**src/rtl/demux3_buf.sv**
```systemverilog
// -----------------------------------------------------------------------------
// demux3_buf
//   1-to-3 routing distributor with per-destination buffering. A single
//   producer offers a word plus a 2-bit destination select. Each accepted word
//   is pushed into one of three FIFOs, and each FIFO drains through its own
//   valid/ready port. A word with select 2'b11 is accepted and dropped, and it
//   sets a sticky error flag.
//
// Parameters
//   WIDTH  data word width in bits
//   DEPTH  entries per destination FIFO (power of two, >= 2)
//
// Ports
//   clk                 system clock, rising edge
//   rst_n               asynchronous active-low reset
//   in_data/in_sel      word and destination (00->1, 01->2, 10->3, 11->illegal)
//   in_valid/in_ready   producer handshake; in_ready is combinational
//   outN_data           head of FIFO N (0 when empty after reset)
//   outN_valid          FIFO N non-empty
//   outN_ready          consumer N takes the head this cycle
//   sel_err             sticky: an illegal-select word was accepted
// -----------------------------------------------------------------------------
module demux3_buf #(
  parameter int WIDTH = 16,
  parameter int DEPTH = 2
) (
  input  logic             clk,
  input  logic             rst_n,
  input  logic [WIDTH-1:0] in_data,
  input  logic [1:0]       in_sel,
  input  logic             in_valid,
  output logic             in_ready,
  output logic [WIDTH-1:0] out1_data,
  output logic             out1_valid,
  input  logic             out1_ready,
  output logic [WIDTH-1:0] out2_data,
  output logic             out2_valid,
  input  logic             out2_ready,
  output logic [WIDTH-1:0] out3_data,
  output logic             out3_valid,
  input  logic             out3_ready,
  output logic             sel_err
);

  localparam int AW = $clog2(DEPTH);
  localparam int CW = AW + 1;
  localparam logic [CW-1:0] FULL = CW'(DEPTH);

  logic [CW-1:0]    cnt    [3];
  logic [AW-1:0]    wr_ptr [3];
  logic [AW-1:0]    rd_ptr [3];
  logic [WIDTH-1:0] mem    [3][DEPTH];
  logic [WIDTH-1:0] head   [3];

  logic [2:0] push;
  logic [2:0] pop;
  logic [2:0] out_valid;
  logic [2:0] out_ready;

  assign out_ready = {out3_ready, out2_ready, out1_ready};

  // Readiness depends only on the targeted FIFO's occupancy; a pop on the
  // same edge does not open a slot early, so a full FIFO always stalls.
  always_comb begin
    // NOTE: every always_comb output gets a default first so no path leaves
    // it unassigned, which would otherwise infer a latch.
    in_ready = 1'b1;
    case (in_sel)
      2'b00:   in_ready = (cnt[0] < FULL);
      2'b01:   in_ready = (cnt[1] < FULL);
      2'b10:   in_ready = (cnt[2] < FULL);
      default: in_ready = 1'b1;
    endcase
  end

  always_comb begin
    push = '0;
    if (in_valid && in_ready && (in_sel != 2'b11)) begin
      push[in_sel] = 1'b1;
    end
  end

  for (genvar g = 0; g < 3; g++) begin : g_fifo
    assign out_valid[g] = (cnt[g] != '0);
    assign pop[g]       = out_valid[g] & out_ready[g];
    assign head[g]      = mem[g][rd_ptr[g]];

    // NOTE: sequential state uses non-blocking assignments so every register
    // samples pre-edge values regardless of statement order.
    always_ff @(posedge clk or negedge rst_n) begin
      if (!rst_n) begin
        cnt[g]    <= '0;
        wr_ptr[g] <= '0;
        rd_ptr[g] <= '0;
        // NOTE: the storage array is reset deliberately so outN_data is a
        // defined 0 after reset rather than X; this costs reset fan-out on
        // every storage bit, acceptable at this small depth.
        for (int i = 0; i < DEPTH; i++) begin
          mem[g][i] <= '0;
        end
      end else begin
        if (push[g]) begin
          mem[g][wr_ptr[g]] <= in_data;
          wr_ptr[g]         <= wr_ptr[g] + 1'b1;
        end
        if (pop[g]) begin
          rd_ptr[g] <= rd_ptr[g] + 1'b1;
        end
        // Simultaneous push and pop leaves the count unchanged.
        case ({push[g], pop[g]})
          2'b10:   cnt[g] <= cnt[g] + 1'b1;
          2'b01:   cnt[g] <= cnt[g] - 1'b1;
          default: cnt[g] <= cnt[g];
        endcase
      end
    end
  end

  always_ff @(posedge clk or negedge rst_n) begin
    if (!rst_n) begin
      sel_err <= 1'b0;
    end else if (in_valid && in_ready && (in_sel == 2'b11)) begin
      sel_err <= 1'b1;
    end
  end

  assign out1_data  = head[0];
  assign out2_data  = head[1];
  assign out3_data  = head[2];
  assign out1_valid = out_valid[0];
  assign out2_valid = out_valid[1];
  assign out3_valid = out_valid[2];

endmodule

```
**config.mk**
```make
export PLATFORM = asap7
export DESIGN_NAME = demux3_buf
export DESIGN_NICKNAME = d
export VERILOG_FILES = /design/src/rtl/demux3_buf.sv
export SDC_FILE = /design/constraint.sdc
export NUM_CORES = 1
export LEC_CHECK = 0
export BUFFER_PORTS_ARGS = -buffer_cell BUFx2_ASAP7_75t_R
export CORE_UTILIZATION = 55
export CORNER = BC
export CTS_CLUSTER_DIAMETER = 40
export DETAILED_ROUTE_END_ITERATION = 8
export GPL_TIMING_DRIVEN = 1
export PLACE_DENSITY_LB_ADDON = 0.15
export SLEW_MARGIN = 0
export SYNTH_ARGS = -nofsm -noshare
export SYNTH_HDL_FRONTEND = slang
export SYNTH_SLANG_ARGS = --single-unit
```
**constraint.sdc**
```tcl
# times in ps, capacitances in fF
create_clock -name clk -period 510 [get_ports clk]
set_input_delay 102 -clock clk [delete_from_list [all_inputs] [get_ports clk]]
set_output_delay 102 -clock clk [all_outputs]
set_load 5 [all_outputs]
```
## Word level (Yosys, flattened, before mapping)

Index checks and enable logic that the tools add are counted.

- Flip-flop bits (word level): 109
- Output and inout bits: 53
- Input port bits: 24
- Word-level logic and storage cells: 100

- Add/subtract/negate cells: 12
- Reduce and logical (&&, ||, !) cells: 14
- Bitwise gates (word level): 9
- Magnitude comparators: 14
- Equality and inequality tests: 10
- Muxes and demuxes: 25

Operators by type and width:

| cell | number |
|---|---|
| $mux W16 | 12 |
| $bwmux W32 | 3 |
| $demux W16 S1 | 3 |
| $ge A2 B2 Y1 const B | 6 |
| $not A1 Y2 | 6 |
| $pmux W2 S2 | 3 |
| $reduce_bool A2 Y1 | 6 |
| $eq A2 B2 Y1 const B | 5 |
| $eq A2 B1 Y1 const B | 4 |
| $logic_and A1 B1 Y1 | 7 |
| $add A1 B1 Y1 const B | 6 |
| $add A2 B1 Y2 const B | 3 |
| $lt A2 B1 Y1 const B | 3 |
| $lt A2 B2 Y1 const B | 3 |
| $sub A2 B1 Y2 const B | 3 |
| $and A1 B1 Y1 | 3 |
| $lt A2 B3 Y1 const B | 1 |
| $mux W3 | 1 |
| $pmux W1 S3 | 1 |
| $demux W1 S2 | 1 |
| $ge A2 B1 Y1 const B | 1 |
| $logic_not A2 Y1 | 1 |
| $ne A2 B2 Y1 const B | 1 |
| $mux W1 | 1 |

## Longest topological paths before layout

Gate-level depths: netlist (run 1).

- Word-level depth: 7
- Depth in mapped cells: 7
- Depth with buffers taken out: 4

## Worst setup path before layout (run 1)

Ideal clock, no wire load.

- Path kind: input -> output
- From: input port in_sel[1]
- To: output port in_ready
- Buffers on the path: 1
- Cell stages on the path: 5
- Data arrival time: 175.6 ps
- Path slack: 232.4 ps
- Data required time: 408.0 ps
- Cell sequence: BUFx6f INVx3 AND2x2 AO21x1 OA21x2

- Longest elaborated chain between the ends: 2
- Elaborated cells on any way between the ends: 4
- Classes of those cells: 2 x eq/ne; 1 x mux; 1 x reduce/logical

RTL lines:

| what | line | RTL |
|---|---|---|
| start: declaration | 30 | `input logic [1:0] in_sel,` |
| $eq A2 B2 Y1 (tied with other cells) | 68 | `case (in_sel)` |
| $pmux W1 S3 * | 68 |  |
| end: declaration | 32 | `output logic in_ready,` |

Every way passes the cells marked *; elsewhere a longest branch is shown, timed or not.

## Worst setup path after layout (run 1)

- From: register rd_ptr[2] (netlist name)
- To: output port out1_data[10]

- Longest elaborated chain between the ends: 4

RTL lines:

| what | line | RTL |
|---|---|---|
| start: declaration | 51 | `logic [AW-1:0] rd_ptr [3];` |
| start signal: indexed assignment | 107 | `rd_ptr[g] <= rd_ptr[g] + 1'b1;` |
| $not A1 Y2 (not written as such) | 86 | `assign head[g] = mem[g][rd_ptr[g]];` |
| $mux W16 (not written as such) (3 in series) | 86 |  |
| end: declaration | 33 | `output logic [WIDTH-1:0] out1_data,` |

No other way between the ends. The select of a mux whose other input is x is not followed.

==> impl_metrics.env, run 1 <==
export IMPL_status="finished, final reports clean"
export IMPL_detailroute_via_count=5082
export IMPL_finalClockSkew_ps=4.27
export IMPL_htree_levels=3
export IMPL_required_ps=408
export IMPL_cts_sinks=109
export IMPL_cts_clk_slew_worst_paths_ps=24
export IMPL_wl_m3_um=733
export IMPL_cts_tree="done"
export IMPL_vias_per_cell=6.43
export IMPL_drive_gt1_frac=0.326
export IMPL_io_buffers=76
export IMPL_pin_count=77
export IMPL_p_per_area_mw_per_mm2=19700
export IMPL_wirelength_um=1410
export IMPL_maxSlewViolCount=0
export IMPL_tightest_slew_ps=256
export IMPL_critPathLaunchType="flip-flop"
export IMPL_end_kind="output pin"
export IMPL_drc_errors=0
export IMPL_min_path_type="reg2reg"
export IMPL_hp_start="sel_err$_DFFE_PN0P_"
export IMPL_rsz0062_at_grt="no"
export IMPL_drt_iter0_drc=134
export IMPL_hold_viol=0
export IMPL_die_height_um=14.1
export IMPL_combPwrFrac=0.488
export IMPL_ys_seq_elements=109
export IMPL_area_growth_pct=13.3
export IMPL_power_internal_w=0.00109
export IMPL_rows=44
export IMPL_arrival_ps=257
export IMPL_post_route_util=0.637
export IMPL_grt_max_degree=70
export IMPL_syn_area_um2=80.4
export IMPL_die_area_um2=198
export IMPL_antennaDiodeCount=0
export IMPL_fin_cells=790
export IMPL_core_area_um2=143
export IMPL_fin_ws_ps=151
export IMPL_ctsResizeCount=0
export IMPL_power_leakage_nw=43.1
export IMPL_hpwl_um=974
export IMPL_grt_use_total=0.0915
export IMPL_nNetsFinal=721
export IMPL_critPathMaxFanout=33
export IMPL_syn_area_per_cell_um2=0.150
export IMPL_ys_warnings_count=1
export IMPL_wl_per_cell_um=1.79
export IMPL_p_sw_frac=0.391
export IMPL_max_freq_mhz=2780
export IMPL_grt_pass1_wl_um=2320
export IMPL_postCtsSetupRepairBufs=0
export IMPL_grt_pass1_vias=4849
export IMPL_cts_root_buf="BUFx4"
export IMPL_crit_path_start="rd_ptr[2]$_DFFE_PN0P_"
export IMPL_dp_worst_setup_slack_ps=198
export IMPL_place_congestion=0.538
export IMPL_ys_seq_area_frac=0.514
export IMPL_pwr_share_clk=0.103
export IMPL_postCtsHoldBufs=0
export IMPL_dr_pass1_iters=4
export IMPL_clockBufferDepth=2
export IMPL_m2_length_um=515
export IMPL_finalWorstPathRequiredPeriod_ps=359
export IMPL_n_fill_cell=795
export IMPL_numCtsBuffers=9
export IMPL_clk_latency_ps=51
export IMPL_p_switching_w=0.000702
export IMPL_overflow=0
export IMPL_period_share=0.705
export IMPL_setup_viol=0
export IMPL_cap_violations=0
export IMPL_synth_cells=536
export IMPL_r2r_start="cnt[3]$_DFFE_PN0P_"
export IMPL_register_area_um2=41.3
export IMPL_antenna_left=0
export IMPL_slew_headroom=0.200
export IMPL_dp_cells=774
export IMPL_final_setup_tns_ps=0
export IMPL_yosysUniqueCellTypes=25
export IMPL_wl_m4_um=113
export IMPL_multiInputGateArea_um2=32.3
export IMPL_start_util=0.562
export IMPL_die_x_um=14.1
export IMPL_critPathKind="reg2out"
export IMPL_ir_drop_mv=3.71
export IMPL_seqPwrFrac=0.409
cells in the mapped netlist:
cell type    number  area share
OR3x1             1      0.0011
AND2x2            6      0.0065
NAND2x1         118        0.13
BUFx4f            2      0.0029
BUFx3             4      0.0044
AO21x1           34       0.037
AND3x1            4      0.0044
DFFASRHQNx1     109        0.51
OA21x2          113        0.14
XNOR2x2           9       0.018
INVx1            53       0.029
OR4x2             2      0.0029
AO32x1            2      0.0029
INVx4             1      0.0011
OR5x1             2      0.0029
NOR2x1           38       0.041
BUFx12f           3      0.0098
INVx3             2      0.0018
OAI21x1           1      0.0015
AND5x2            2      0.0073
TIEHIx1           1     0.00054
AND4x1            2      0.0025
NAND2x2           1      0.0018
BUFx6f           12       0.022
BUFx2            14       0.013
final timing paths:
check / to / slack (ps) / cells past startpoint
max: out1_data[10] / 151 / 3
min reg2reg: sel_err$_DFFE_PN0P_ / 38 / 1
min in group asynchronous: mem[19]$_DFFE_PN0P_ / 88 / 1
max reg2reg: mem[37]$_DFFE_PN0P_ / 253 / 4
max in group asynchronous: mem[38]$_DFFE_PN0P_ / 309 / 2
min: sel_err$_DFFE_PN0P_ / 38 / 1
routing by layer:
| metal | share of wire | global-route usage |
|---|---|---|
| M4 | 0.080 | 0.0249 |
| M2 | 0.36 | 0.200 |
| M7 | 0 | 0 |
| M3 | 0.52 | 0.190 |
| M5 | 0.034 | 0.0327 |
| M6 | 0 | 0 |
worst max-delay path, cell delays in order, from the launching register on:
cell,delay (ps)
DFFASRHQNx1,122
NAND2x1,35
OA21x2,20
BUFx2,20
flip-flops by register name (all words and copies together) (netlist names):
name	flops
wr_ptr	3
rd_ptr	3
mem	96
cnt	6
sel_err	1
stage by stage:
stage	hold WS, ps	total power, W	cell area, um^2
5_1_grt	39.4	0.00186	91.1
4_1_cts	37.7	0.00180	91.1
2_1_floorplan	35.8	0.00144	85.1
6_report	38.1	0.00179	91.1
3_5_place_dp	37.2	0.00162	89.2
3_3_place_gp	37.3	0.00161	89.2
kinds of logic (layout without fill, tap and decap cells):
| group | Yosys count | in the layout | share of synthesized area |
|---|---|---|---|
| AO/OA/AOI/OAI | 150 | 150 | 0.185 |
| buffers and inverters | 91 | 149 | 0.0833 |
| flip-flops | 109 | 109 | 0.514 |
| XOR/XNOR | 9 | 9 | 0.0180 |
| other | 1 | 109 | 0.000544 |
| AND/OR/NAND/NOR | 176 | 176 | 0.199 |
layout make-up:
cell class	instances	area share
Inverter	56	0.0280
Tap cell	88	0.0282
Sequential cell	109	0.454
Clock inverter	2	0.00192
Clock buffer	14	0.0186
Tie cell	109	0.0524
Multi-Input combinational cell	335	0.355
Timing Repair Buffer	77	0.0624
cells in the final DEF (no fill, tap or decap):
cell type / netlist / layout
XNOR2x2: 9 / 9
AND5x2: 2 / 2
AO21x1: 34 / 34
NAND2x2: 1 / 1
BUFx6f: 12 / 1
INVx1: 53 / 53
OAI21x1: 1 / 1
INVx3: 2 / 3
AND2x2: 6 / 6
NOR2x1: 38 / 38
AND3x1: 4 / 4
INVx4: 1 / 1
OR4x2: 2 / 2
DFFASRHQNx1: 109 / 109
BUFx8: 0 / 4
OR3x1: 1 / 1
OR5x1: 2 / 2
BUFx4: 0 / 9
TIEHIx1: 1 / 109
OA21x2: 113 / 113
BUFx2: 14 / 77
INVx5: 0 / 1
AND4x1: 2 / 2
NAND2x1: 118 / 118
AO32x1: 2 / 2
power groups by stage:
stage | Clock, W | Sequential [W] | Combinational [W]
5_1_grt | 0.000198 | 0.000745 | 0.000912
6_report | 0.000186 | 0.000733 | 0.000874
2_1_floorplan | 0 | 0.000674 | 0.000768
4_1_cts | 0.000188 | 0.000733 | 0.000879
3_5_place_dp | 0 | 0.000743 | 0.000876
3_3_place_gp | 0 | 0.000741 | 0.000867
No activity file was read; power rests on OpenSTA's default activity.
==> inputs of run 2 (changes only) <==
Settings changed: ABC_AREA set to 1, CORE_UTILIZATION 55 to 53.
Clock period 510 ps to 327 ps, I/O delays scaled along.
==> run 2 against run 1 <==
  * Setup slack worse by 110 ps
  * Design area is 8.2% higher
  * Register-to-register slack worse by 180 ps
  * Combinational power is 86% higher
  * Synthesized cell count is 11% higher
  * Die area is 9.7% higher
  * Clock power is 57% higher
  * Sequential power is 42% higher
  * Critical path type unchanged
  * Global-route usage is 0.63 points higher
  * Wire length is 19% higher
==> impl_metrics.env, run 2 <==
export IMPL_final_setup_tns_ps=0
export IMPL_slew_headroom=0.620
export IMPL_rows=46
export IMPL_largest_register_ffs=96
export IMPL_dr_pass1_iters=4
export IMPL_finalWorstPathRequiredPeriod_ps=284
export IMPL_tightest_slew_ps=121
export IMPL_synth_cells=594
export IMPL_grt_pass1_wl_um=2660
export IMPL_cap_violations=0
export IMPL_setup_viol=0
export IMPL_n_fill_cell=826
export IMPL_ys_async_sr_fraction=1.00
export IMPL_grt_use_total=0.0978
export IMPL_wirelength_um=1680
export IMPL_ctsResizeCount=0
export IMPL_ys_seq_area_frac=0.479
export IMPL_arrival_ps=219
export IMPL_core_area_um2=158
export IMPL_ir_drop_mv=6.30
export IMPL_die_area_um2=218
export IMPL_critPathKind="reg2out"
export IMPL_ys_warnings_count=1
export IMPL_drt_iter0_drc=140
export IMPL_nNetsFinal=792
export IMPL_drc_errors=0
export IMPL_htree_levels=3
export IMPL_end_kind="output pin"
export IMPL_die_height_um=14.8
export IMPL_overflow=0
export IMPL_hpwl_um=1230
export IMPL_area_growth_pct=14.3
export IMPL_wl_m4_um=167
export IMPL_worst_hold_slack_ps=33.4
export IMPL_wl_per_cell_um=1.94
export IMPL_antenna_left=0
export IMPL_die_x_um=14.8
export IMPL_cts_tree="done"
export IMPL_grt_pass1_vias=5358
export IMPL_dpl_cell_area_um2=96.8
export IMPL_min_path_type="in2async"
export IMPL_clockBufferDepth=2
export IMPL_drive_gt1_frac=0.169
export IMPL_critPathMaxFanout=26
export IMPL_period_share=0.868
export IMPL_synth_commonest_cells="DFFASRHQNx1 (109), OAI21x1 (106), AO21x1 (97), INVx1 (86), NAND2x1 (59)"
export IMPL_final_cell_area_um2=98.6
export IMPL_yosysUniqueCellTypes=20
export IMPL_postCtsSetupRepairBufs=0
export IMPL_ys_top_cells_by_area="DFFASRHQNx1 (48%), OAI21x1 (14%), AO21x1 (9.8%)"
export IMPL_vias_per_cell=6.56
export IMPL_cts_sinks=109
export IMPL_cts_root_buf="BUFx4"
export IMPL_grt_max_degree=50
export IMPL_power_leakage_nw=41.0
export IMPL_cts_clk_slew_worst_paths_ps=22
export IMPL_place_congestion=0.547
export IMPL_biggestRegsByFlops="mem: 96 flops, cnt: 6 flops"
export IMPL_synth_top_cell_by_area="DFFASRHQNx1"
export IMPL_synthMostInstantiatedCell="DFFASRHQNx1"
export IMPL_syn_area_per_cell_um2=0.145
export IMPL_io_buffers=76
export IMPL_antennaDiodeCount=0
export IMPL_clk_latency_ps=49
export IMPL_pin_count=77
export IMPL_yosys_area_top_type_share=0.479
export IMPL_hold_viol=0
export IMPL_rsz0062_at_grt="no"
export IMPL_p_per_area_mw_per_mm2=30100
export IMPL_start_util=0.547
export IMPL_postCtsHoldBufs=0
export IMPL_max_flop_register="mem"
export IMPL_syn_area_um2=86.3
export IMPL_ys_flop_type="DFFASRHQNx1"
export IMPL_ys_seq_elements=109
export IMPL_status="finished, final reports clean"
export IMPL_max_freq_mhz=3520
export IMPL_required_ps=262
export IMPL_numCtsBuffers=9
export IMPL_m2_length_um=605
export IMPL_finalClockSkew_ps=3.51
export IMPL_detailroute_via_count=5660
export IMPL_wl_m3_um=847
export IMPL_critPathLaunchType="flip-flop"
export IMPL_final_cell_mix="DFFASRHQNx1 (109), TIEHIx1 (109), OAI21x1 (106)"
export IMPL_maxSlewViolCount=0
==> run 2: worst max-delay path: stages (launching register included) <==
cell and delay (ps):
DFFASRHQNx1 65, BUFx3 38, NOR2x1 17, AO21x1 18
BUFx2 20
==> run 2: kinds of logic (layout without fill, tap and decap cells) <==
group / count (synthesis) / in the layout / synth area share
AO/OA/AOI/OAI: 210 / 210 / 0.251
XOR/XNOR: 9 / 9 / 0.0167
buffers and inverters: 122 / 191 / 0.0899
flip-flops: 109 / 109 / 0.479
other: 1 / 109 / 0.000507
AND/OR/NAND/NOR: 143 / 143 / 0.163
==> run 2: routing by layer <==
layer	global-route usage	vias up	share of wire
M7	0	-	0
M6	0	0	0
M5	0.0301	0	0.033
M4	0.0248	54	0.10
M3	0.201	314	0.51
M2	0.223	3171	0.36
M1	-	2121	-
==> run 2: final cells by class <==
type	count	area (um^2)	share of cell area
Tie cell	109	4.77	0.0484
Inverter	87	3.86	0.0392
Clock buffer	14	1.81	0.0183
Sequential cell	109	41.3	0.419
Tap cell	92	2.68	0.0272
Timing Repair Buffer	90	7.00	0.0710
Multi-Input combinational cell	362	37.1	0.377
==> run 2: worst paths after layout <==
kind / start / endpoint / slack (ps) / cells past startpoint
worst max-delay path: rd_ptr[0]$_DFFE_PN0P_ / out3_data[6] / 43 / 4
worst min-delay path: rst_n / cnt[4]$_DFFE_PN0P_ / 33 / 1
worst max register to register: cnt[1]$_DFFE_PN0P_ / mem[53]$_DFFE_PN0P_ / 71 / 8
worst min register to register: sel_err$_DFFE_PN0P_ / sel_err$_DFFE_PN0P_ / 47 / 2
max in group asynchronous: rst_n / mem[51]$_DFFE_PN0P_ / 217 / 2
min in group clk: in_valid / sel_err$_DFFE_PN0P_ / 35 / 2
==> run 2: stage by stage <==
stage | total power [W] | setup slack, ps | std cells | utilization
after floorplan | 0.00241 | 73.6 | 702 | -
after global placement | 0.00267 | 47.0 | 849 | 0.614
after detailed placement | 0.00270 | 41.3 | 849 | 0.614
after CTS | 0.00298 | 43.8 | 863 | 0.625
after global routing | 0.00307 | 35.7 | 863 | 0.625
final | 0.00297 | 43.0 | 863 | 0.625
==> run 2: power breakdown <==
part / internal, W / total (W) / switching [W]
clock: 0.000139 / 0.000292 / 0.000153
combinational: 0.000643 / 0.00163 / 0.000986
sequential: 0.000869 / 0.00104 / 0.000175
total: 0.00165 / 0.00297 / 0.00131
==> inputs of run 3 (changes only) <==
==> constraint.sdc (replaced) <==
# times in ps, capacitances in fF
create_clock -name clk -period 327 [get_ports clk]
set_input_delay 32.7 -clock clk [delete_from_list [all_inputs] [get_ports clk]]
set_output_delay 32.7 -clock clk [all_outputs]
set_load 5 [all_outputs]
==> run 3 against run 2 <==
  * Wire length rose by 1.8%
  * Largest power group unchanged
  * Power barely moved
  * Non-clock buffer count rose by 1
==> impl_metrics.env, run 3 (same netlist as run 2, synthesis figures left out) <==
export IMPL_period_share=0.807
export IMPL_r2r_start="cnt[1]$_DFFE_PN0P_"
export IMPL_critPathMaxFanout=22
export IMPL_rows=46
export IMPL_finalWorstPathRequiredPeriod_ps=264
export IMPL_core_area_um2=158
export IMPL_cts_tree="done"
export IMPL_p_per_area_mw_per_mm2=30100
export IMPL_start_util=0.547
export IMPL_wl_per_cell_um=1.97
export IMPL_grt_pass1_vias=5255
export IMPL_postCtsSetupRepairBufs=0
export IMPL_power_w=0.00297
export IMPL_setup_viol=0
export IMPL_r2r_slack_ps=70
export IMPL_critPathKind="reg2out"
export IMPL_grt_max_degree=55
export IMPL_busiest_layer="M2"
export IMPL_overflow=0
export IMPL_ir_drop_mv=6.74
export IMPL_cts_sinks=109
export IMPL_hold_viol=0
export IMPL_maxSlewViolCount=0
export IMPL_fin_ws_ps=63.2
export IMPL_detailroute_via_count=5719
export IMPL_crit_slowest_cell="DFFASRHQNx1"
export IMPL_power_leakage_nw=41.0
export IMPL_final_setup_tns_ps=0
export IMPL_slew_headroom=0.511
export IMPL_critPathTopFamily="flip-flops"
export IMPL_min_path_type="in2async"
export IMPL_drc_errors=0
export IMPL_place_congestion=0.544
export IMPL_pin_count=77
export IMPL_arrival_ps=231
export IMPL_die_area_um2=218
export IMPL_dp_cells=849
export IMPL_tightest_slew_ps=156
export IMPL_htree_levels=3
export IMPL_io_buffers=76
export IMPL_area_growth_pct=14.4
export IMPL_status="finished, final reports clean"
export IMPL_worstRegToRegCells=8
export IMPL_required_ps=294
export IMPL_max_flop_register="mem"
export IMPL_nNetsFinal=793
export IMPL_cts_root_buf="BUFx4"
export IMPL_cap_violations=0
export IMPL_grtUsagem4=0.0230
export IMPL_antennaDiodeCount=0
export IMPL_dr_pass1_iters=3
export IMPL_grt_pass1_wl_um=2690
export IMPL_vias_per_cell=6.60
export IMPL_cts_clk_slew_worst_paths_ps=23
export IMPL_hpwl_um=1220
export IMPL_fin_cells=866
export IMPL_numCtsBuffers=9
export IMPL_crit_cells=4
export IMPL_clockBufferDepth=2
export IMPL_drive_gt1_frac=0.172
export IMPL_final_cell_mix="DFFASRHQNx1 (109), TIEHIx1 (109), OAI21x1 (106)"
export IMPL_biggestRegsByFlops="mem: 96 flops, cnt: 6 flops"
export IMPL_worst_hold_slack_ps=0.271
export IMPL_crit_chain="BUFx3 > NOR2x1 > AO21x1 > BUFx2"
export IMPL_die_height_um=14.8
export IMPL_grt_use_total=0.0994
export IMPL_clk_latency_ps=50
export IMPL_dp_worst_setup_slack_ps=74.2
export IMPL_max_freq_mhz=3790
export IMPL_critPathLaunchType="flip-flop"
export IMPL_die_x_um=14.8
export IMPL_reg2reg_to="mem[92]$_DFFE_PN0P_"
export IMPL_grt_use_m2=0.235
export IMPL_end_kind="output pin"
export IMPL_grtUsagem3=0.200
export IMPL_n_fill_cell=834
export IMPL_finalClockSkew_ps=3.90
export IMPL_rsz0062_at_grt="no"
export IMPL_worst_path_buf_inv=2
export IMPL_largest_register_ffs=96
export IMPL_wirelength_um=1710
export IMPL_drt_iter0_drc=134
export IMPL_max_stage_delay_ps=79
export IMPL_antenna_left=0
==> run 3: cell type report <==
type                            count  area, um^2  share of cell area
Clock buffer                       12        1.50              0.0152
Clock inverter                      4       0.350             0.00355
Sequential cell                   109        41.3               0.419
Inverter                           87        3.86              0.0392
Timing Repair Buffer               91        7.01              0.0711
Multi-Input combinational cell    362        37.1               0.376
Tap cell                           92        2.68              0.0272
Tie cell                          109        4.77              0.0483
==> run 3: worst max path at each step <==
stage	startpoint	to
4_1_cts	rd_ptr[0]$_DFFE_PN0P_	out3_data[8]
5_1_grt	rd_ptr[0]$_DFFE_PN0P_	out3_data[8]
6_report	rd_ptr[0]$_DFFE_PN0P_	out3_data[8]
3_3_place_gp	in_sel[1]	mem[91]$_DFFE_PN0P_
3_5_place_dp	in_sel[1]	mem[93]$_DFFE_PN0P_
2_1_floorplan	cnt[1]$_DFFE_PN0P_	mem[10]$_DFFE_PN0P_
==> run 3: repair_timing <==
item | 4_1_cts | 5_1_grt
endpoints found under the hold margin | 0 | 1
endpoints found under the setup margin | 0 | 0
gates resized for setup | 0 | 0
hold buffers | 0 | 1
==> run 3: where the power goes <==
group          internal, W  switching, W
Clock             0.000122      0.000169
Combinational     0.000644      0.000987
Sequential        0.000869      0.000177
==> run 3: metal layers <==
layer  part of all wire  wire (um)  up-vias
M1                    -          -     2125
M2                 0.36        615     3216
M3                 0.50        853      332
M4                 0.11        193       46
M6                    0          0        0
M5                0.027         46        0
M7                    0          0        -
==> run 3: per-stage QoR <==
step,instance area (um^2),utilization
after detailed placement,96.7,0.614
final,98.6,0.626
after global routing,98.6,0.626
after floorplan,91.0,-
after global placement,96.7,0.614
after CTS,98.6,0.625
